## src/rtl/imem_port.sv

```systemverilog
// imem_port: direct-mapped instruction cache answering fetch PCs, refilling 16-byte lines beat by beat
// clk/reset(async, active-low); req_valid/req_pc/flush from fetch; resp_valid/resp_pc/resp_instr and
// pc_write back to fetch; mem_req/mem_addr out and mem_valid/mem_data in for line refills.
`ifndef ADDR_SIZE
`define ADDR_SIZE 32
`endif
module imem_port #(
  parameter int ADDR_SIZE = `ADDR_SIZE,
  parameter int LINES     = 16,
  parameter int WORDS     = 4
) (
  input  logic                 clk,
  input  logic                 reset,
  input  logic                 req_valid,
  input  logic [ADDR_SIZE-1:0] req_pc,
  input  logic                 flush,
  output logic                 resp_valid,
  output logic [ADDR_SIZE-1:0] resp_pc,
  output logic [31:0]          resp_instr,
  output logic                 pc_write,
  output logic                 mem_req,
  output logic [ADDR_SIZE-1:0] mem_addr,
  input  logic                 mem_valid,
  input  logic [31:0]          mem_data
);
  localparam int IW = $clog2(LINES);
  localparam int LW = ADDR_SIZE - 4;
  localparam int TW = LW - IW;
  typedef enum logic [1:0] {IDLE, REFILL, RESPOND} state_t;
  state_t                    state_q, state_d;
  logic [LINES-1:0]          valid_q;
  logic [TW-1:0]             tag_q  [LINES];
  logic [WORDS-1:0][31:0]    data_q [LINES];
  logic [WORDS-1:0][31:0]    lbuf_q;
  logic [LW-1:0]             line_q;
  logic [1:0]                off_q, beat_q;
  logic                      kill_q, resp_valid_q;
  logic [ADDR_SIZE-1:0]      resp_pc_q;
  logic [31:0]               resp_instr_q;
  logic [IW-1:0]             idx;
  logic [1:0]                off;
  logic [TW-1:0]             tag;
  logic                      lookup, hit, miss, last, unused_pc;
  assign idx       = req_pc[3+IW:4];
  assign off       = req_pc[3:2];
  assign tag       = req_pc[ADDR_SIZE-1:4+IW];
  assign unused_pc = ^req_pc[1:0];
  assign lookup    = req_valid & !flush & (state_q == IDLE);
  assign hit       = lookup & valid_q[idx] & (tag_q[idx] == tag);
  assign miss      = lookup & !hit;
  assign last      = (state_q == REFILL) & mem_valid & (beat_q == 2'd3);
  always_comb begin
    state_d = (state_q == IDLE)   ? (miss ? REFILL : IDLE) :
              (state_q == REFILL) ? (last ? RESPOND : REFILL) : IDLE;
  end
  assign mem_req    = state_q == REFILL;
  assign mem_addr   = mem_req ? {line_q, beat_q, 2'b00} : '0;
  // PC may advance again in RESPOND so fetch presents the next PC once back in IDLE
  assign pc_write   = (state_q != REFILL) & !miss;
  // a refill response is combinational so a flush in the RESPOND cycle can still suppress it
  assign resp_valid = resp_valid_q | ((state_q == RESPOND) & !kill_q & !flush);
  assign resp_pc    = resp_pc_q;
  assign resp_instr = resp_instr_q;
  always_ff @(posedge clk or negedge reset) begin
    if (!reset) begin
      state_q      <= IDLE;
      valid_q      <= '0;
      lbuf_q       <= '0;
      line_q       <= '0;
      off_q        <= '0;
      beat_q       <= '0;
      kill_q       <= 1'b0;
      resp_valid_q <= 1'b0;
      resp_pc_q    <= '0;
      resp_instr_q <= '0;
    end else begin
      state_q      <= state_d;
      resp_valid_q <= hit;
      if (hit) begin
        resp_pc_q    <= {req_pc[ADDR_SIZE-1:2], 2'b00};
        resp_instr_q <= data_q[idx][off];
      end
      if (miss) begin
        line_q <= req_pc[ADDR_SIZE-1:4];
        off_q  <= off;
        beat_q <= '0;
      end
      if (mem_req & mem_valid) begin
        lbuf_q[beat_q] <= mem_data;
        beat_q         <= beat_q + 2'd1;
      end
      if (last) begin
        valid_q[line_q[IW-1:0]] <= 1'b1;
        resp_pc_q               <= {line_q, off_q, 2'b00};
        resp_instr_q            <= (off_q == 2'd3) ? mem_data : lbuf_q[off_q];
      end
      // beats cannot be cancelled, so a redirect during refill only marks the response dead
      kill_q <= (state_q == RESPOND) ? 1'b0 : kill_q | (mem_req & flush);
    end
  end
  always_ff @(posedge clk) begin
    if (last) begin
      tag_q[line_q[IW-1:0]]  <= line_q[LW-1:IW];
      data_q[line_q[IW-1:0]] <= {mem_data, lbuf_q[2], lbuf_q[1], lbuf_q[0]};
    end
  end
endmodule

```

## config.mk

```make
export PLATFORM = asap7
export DESIGN_NAME = imem_port
export DESIGN_NICKNAME = d
export VERILOG_FILES = /design/src/rtl/imem_port.sv
export SDC_FILE = /design/constraint.sdc
export NUM_CORES = 2
export LEC_CHECK = 0
export BUFFER_PORTS_ARGS = -buffer_cell BUFx4_ASAP7_75t_R
export CORE_MARGIN = 1.2
export CORE_UTILIZATION = 40
export CORNER = BC
export DETAILED_ROUTE_END_ITERATION = 10
export GPL_TIMING_DRIVEN = 0
export PLACE_DENSITY = 0.7
export SLEW_MARGIN = 20
export SYNTH_ARGS = -nofsm -noshare
export SYNTH_HDL_FRONTEND = slang
export SYNTH_SLANG_ARGS = --single-unit
```

## constraint.sdc

```tcl
# times in ps, capacitances in fF
create_clock -name clk -period 320 [get_ports clk]
set_clock_uncertainty 15 [all_clocks]
set_input_delay 32 -clock clk [delete_from_list [all_inputs] [get_ports clk]]
set_output_delay 32 -clock clk [all_outputs]
set_load 0.5 [all_outputs]
```

Yosys cells after proc, flatten, opt, wreduce, memory -nomap -nowiden
Memory sizes are Yosys's and may differ from the RTL's.
Index checks and enable logic that the tools add are counted.
{ "totals": {"ff_bits": 244, "latchBits": 0, "mem_bits_rw": 2432, "romBits": 0, "input_bits": 69, "output_inout_bits": 99, "n_memories": 2} }
{ "op_classes": {"n_addsub": 1, "multipliers": 0, "div_mod_pow": 0, "magnitude_cmp": 7, "eq_ne": 6, "shift": 0, "mux": 26, "bitwise_logic": 14, "n_reduce_logical": 9} }
{ "memory_table": {"columns": ["name", "words", "width", "rd", "rd_ports_with_merged_regs", "write_ports", "line_no", "text"], "rows": [
  ["data_q", 16, 128, 1, 0, 1, "33", "logic [WORDS-1:0][31:0] data_q [LINES];"],
  ["tag_q", 16, 24, 1, 0, 1, "32", "logic [TW-1:0] tag_q [LINES];"]
]} }
{ "op_table": {"columns": ["cell", "n"], "rows": [
  ["2-to-1 mux 32 bit", 9],
  ["binary-select mux 32 bit (select 2 bit)", 2],
  ["bitwise mux 128 bit", 1],
  ["demux 32 bit (select 2 bit)", 1],
  ["== test 24 bit", 1],
  ["bitwise OR 16 bit", 1],
  ["bitwise AND 1 bit", 11],
  ["less-than comparator 4 x 5 -> 1 bit (second input constant)", 2],
  ["2-to-1 mux 2 bit", 5],
  ["less-than comparator 2 x 3 -> 1 bit (second input constant)", 3],
  ["== test 2 bit (second input constant)", 3],
  ["2-to-1 mux 1 bit", 6],
  ["binary-select mux 1 bit (select 4 bit)", 1],
  ["demux 1 bit (select 4 bit)", 1],
  [">= comparator 4 x 1 -> 1 bit (second input constant)", 1],
  ["logical NOT 1 bit", 4],
  ["nonzero test 2 bit", 2],
  ["adder 2 x 1 -> 2 bit (second input constant)", 1],
  ["== test 2 x 1 -> 1 bit (second input constant)", 1],
  [">= comparator 2 x 1 -> 1 bit (second input constant)", 1],
  ["logical AND 1 bit", 2],
  ["logical NOT 2 bit", 1],
  ["!= test 2 x 1 -> 1 bit (second input constant)", 1],
  ["bitwise OR 1 bit", 2]
]} }

Logic depth before layout (Yosys ltp)
{ "depth": {"word_depth": 9, "depth_mapped": 16} }

Least setup slack after synthesis
No wires, ideal clock.
{ "synth_timing": {"kind": "input to output", "start": "in req_pc[5]", "end": "out pc_write", "arrival_ps": 305.8, "required_ps": 273.0, "setup_slack_ps": -32.8, "cell_stages": 12, "n_path_buf": 3, "cell_sequence": "BUFx3 AND2x2 BUFx2 AO22x1 OR4x1 NAND3x1 AND5x1 AND5x1 AND4x2 NOR2x1 BUFx2 NOR2x1"} }
{ "synth_via": {"elab_chain_cells": 8, "elab_cells_between_ends": 10} }
{ "synth_rtl": {"columns": ["item", "line_no", "text"], "rows": [
  ["start: declaration", "15", "input logic [ADDR_SIZE-1:0] req_pc,"],
  ["branches (longest 3 deep; another with memory read (16 x 24 bit))", null, null],
  ["bitwise AND 1 bit (*)", "49", "assign hit = lookup & valid_q[idx] & (tag_q[idx] == tag);"],
  ["logical NOT 1 bit (*)", "50", "assign miss = lookup & !hit;"],
  ["bitwise AND 1 bit (*)", "50", null],
  ["logical NOT 1 bit (*)", "59", "assign pc_write = (state_q != REFILL) & !miss;"],
  ["bitwise AND 1 bit (*)", "59", null],
  ["end: declaration", "20", "output logic pc_write,"]
]} }
Every way passes the cells marked *. The select of a mux whose other input is x is not followed.

Worst setup path after layout
{ "layout_timing": {"start": "mem tag_q[11][19] (netlist name)", "end": "out pc_write"} }
{ "layout_via": {"elab_chain_cells": 7} }
{ "layout_rtl": {"columns": ["item", "line_no"], "rows": [
  ["start: declaration", "32"],
  ["memory read (16 x 24 bit)", null],
  ["== test 24 bit", "49"],
  ["bitwise AND 1 bit", "49"],
  ["logical NOT 1 bit", "50"],
  ["bitwise AND 1 bit", "50"],
  ["logical NOT 1 bit", "59"],
  ["bitwise AND 1 bit", "59"]
]} }
Every way passes these cells.

==> qor.txt <==
Synthesized area - 1850 sq um
Failing checks - negative setup slack
Via count - 168000
Drt total wl - 99900 um
Maximum vdd drop - 0.00937 V
Largest net degree at the start of global routing - 69
Die Y-Extent - 70.5 um
Setup violations, final - 2024
CP Max Fanout - 2
GP Congestion - 0.850
CP delay by family, top - simple AND/OR/NAND/NOR gates
Boundary Pins - 168
Least-Margin Pin Slew - 230 ps
Hold Crit Start - data_q[3][17]$_DFFE_PP_
Worst path slowest cell - DFFHQNx1
Final nets - 15300
RSZ-0062 raised after global routing - true
PortBufs - 161
Crit path kind - reg2out
Die footprint - 4960 sq um
M4 routed WL - 24400 um
Layout area overhead - 12.3%
Wire per inst - 6.21 um
Asr flop ratio synth - 7.95%
Clock Tree Buf Depth - 4
Clock Latency Late Sink - 115 ps
Post-DP Area - 1910 sq um
Core area - 4610 sq um
Layout cell share with drive strength beyond 1 - 43.2%
Site Rows - 251
#FFs+latches synth - 2642
Sequential share of the synthesized area - 42.6%
Post-route cell area - 2080 sq um
Layout fillers - 21700
M2 WL - 23900 um
Post-layout min period - 441 ps
RR Startpoint - tag_q[11][19]$_DFFE_PP_
Iter 0 DRT Violations - 5176
Power Dens Cells - 27900 nW/um^2
Final worst path period share - 138%
Vias in the first global route - 124000
Max-cap viol count - 0
Crit. Startpoint - tag_q[11][19]$_DFFE_PP_
Max incr delay on CP - 39 ps
Worst hold path type - reg2reg
P_leak - 1.49 uW
Clk slew on worst S/H paths - 15 ps
Total Routing Usage GR - 22.8%
Worst path required time - 273 ps
Via/cell ratio - 10.5
Grt total ovfl - 0
Mapped Avg Cell Area - 0.131 sq um
Inserted Diodes - 0
Chip Width - 70.5 um
Cts bufs inserted - 140
HPWL Detailed - 69900 um
Leading register cell type out of synthesis - DFFHQNx1
First-pass GRT wire length - 122000 um
Max-slew headroom - 28.2%
FMAX - 2270 MHz
Synth warnings - 1
Final worst slack - -121 ps
Netlist cell types - 50
CTS tree - done
Initial Util - 40.2%
Worst setup SP type - flip-flop
Max-slew violation count - 0
Total iterations of the first detailed-routing run - 8
CP arrival - 394 ps
Worst path bufs/invs - 2
Clock sinks - 2642
Clock Tree Root - BUFx16f
Drt drc - 0
Critical-path cell list - AND2x2 -> AO21x1 -> AO22x1 -> OR4x1 -> NAND3x1 -> AND5x1 -> AND5x1 -> AND4x2 -> NOR2x2 -> BUFx6f -> NOR2x2 -> BUFx6f
H-tree depth - 4
Setup crit end kind - output pin
Status - complete, but fails checks
Worst hold slack - 20.6 ps
Instance count of the mapped netlist - 14100
Remaining antenna violation count after routing - 0
Final hold violations - 0
M3 wire length - 38800 um
cell usage in the layout (no fill, tap or decap), drive strengths merged, types with 219 or more instances in the layout:
master and n:
OR3 235, OA21 820, BUF 2415, NOR2 277, INV 558, AOI21 1607
AO21 1386, OA211 669, NAND2 1352, OR2 219, DFFHQN 2432, AND2 2327
cells in the mapped netlist, types with 20 or more instances:
master / count / area, sq um
AND3x1: 122 / 10.7
AND2x2: 2327 / 204
AOI21x1: 1607 / 187
OR3x1: 235 / 20.6
NOR2x1: 277 / 24.2
OA21x2: 820 / 83.7
DFFHQNx1: 2432 / 709
AO221x1: 20 / 2.92
OR2x2: 219 / 19.2
OAI21x1: 97 / 11.3
NAND2x1: 1351 / 118
BUFx2: 1384 / 101
OA211x2: 669 / 78.0
AOI211x1: 40 / 7.00
BUFx3: 47 / 4.11
AOI22x1: 25 / 3.65
INVx1: 521 / 22.8
DFFASRHQNx1: 210 / 79.6
AO21x1: 1381 / 121
AND4x1: 55 / 5.61
OR4x1: 49 / 5.00
AOI221x1: 26 / 5.31
AO33x2: 30 / 4.37
path summary, 6_finish.rpt:
kind                                              end  slack (ps)  depth (start not counted)
max                                          pc_write        -121                         12
min                           data_q[3][17]$_DFFE_PP_          21                          1
max reg2reg                 resp_instr[9]$_DFFE_PN0P_         -59                         14
min reg2reg                   data_q[3][17]$_DFFE_PP_          21                          1
max in group asynchronous  resp_instr[16]$_DFFE_PN0P_          -4                         13
min in group asynchronous     valid_q[10]$_DFFE_PN0P_          24                         10
flip-flops by register name, summed over array words and instances, names as in the netlist, 2 cells and up:
register,cells
off_q,2
state_q,2
tag_q,384
line_q,28
resp_instr,32
data_q,2048
resp_pc,30
lbuf_q,96
beat_q,2
valid_q,16
through the flow:
stage               utilization, %  std cells  TNS [ps]  total power, uW  worst slack [ps]
floorplan                        -      14300      -227            41400             -8.84
global placement              41.3      15200   -146046            45100              -256
detailed placement            41.4      15200   -151099            45200              -253
CTS                           44.5      16000     -3483            56700              -146
global route                  45.2      16100    -29794            58300              -133
finish                        45.2      16100    -28336            58000              -121
logic make-up (layout without fill, tap and decap cells):
group	after synthesis	after routing	synth area share [%]
compound gates	4809	4809	28.0
simple gates	4679	4679	22.3
flops	2642	2642	42.6
buf+inv	1972	2979	7.06
xor+xnor	7	7	0.0606
other cells	2	214	0.00472
what timing repair did:
item | in CTS | in global routing
pin swaps | 34 | 104
setup buffers | 86 | 117
hold buffers | 377 | 0
hold endpoints to repair | 846 | 0
resized for setup | 1075 | 458
endpoints found under the setup margin | 2556 | 1858
gates cloned | 20 | 10
power by group:
part | switching [uW] | total (uW) | leakage, uW | internal, uW
clock | 4980 | 11700 | 0.0765 | 6730
sequential | 3290 | 25100 | 0.353 | 21800
combinational | 10600 | 21100 | 1.06 | 10500
total | 18900 | 58000 | 1.49 | 39100
routing by layer:
metal / GRT usage [%] / up-vias / share of wire [%]
M6: 1.11 / 85 / 2.5
M7: 0.135 / - / 0.25
M2: 41.1 / 88900 / 24
M1: - / 49000 / -
M5: 13.1 / 1243 / 10
M4: 21.4 / 5424 / 24
M3: 38.3 / 23700 / 39
area by class of cell:
type / count / area, sq um / area share, %
Buffer: 1439 / 148 / 7.13
Clock buffer: 207 / 71.5 / 3.44
Clock inverter: 41 / 5.44 / 0.261
Inverter: 523 / 22.9 / 1.10
Multi-Input combinational cell: 9495 / 938 / 45.1
Sequential cell: 2642 / 789 / 37.9
Tap cell: 755 / 22.0 / 1.06
Tie cell: 214 / 9.36 / 0.450
Timing Repair Buffer: 769 / 74.0 / 3.56
(Power assumes the default switching activity.)
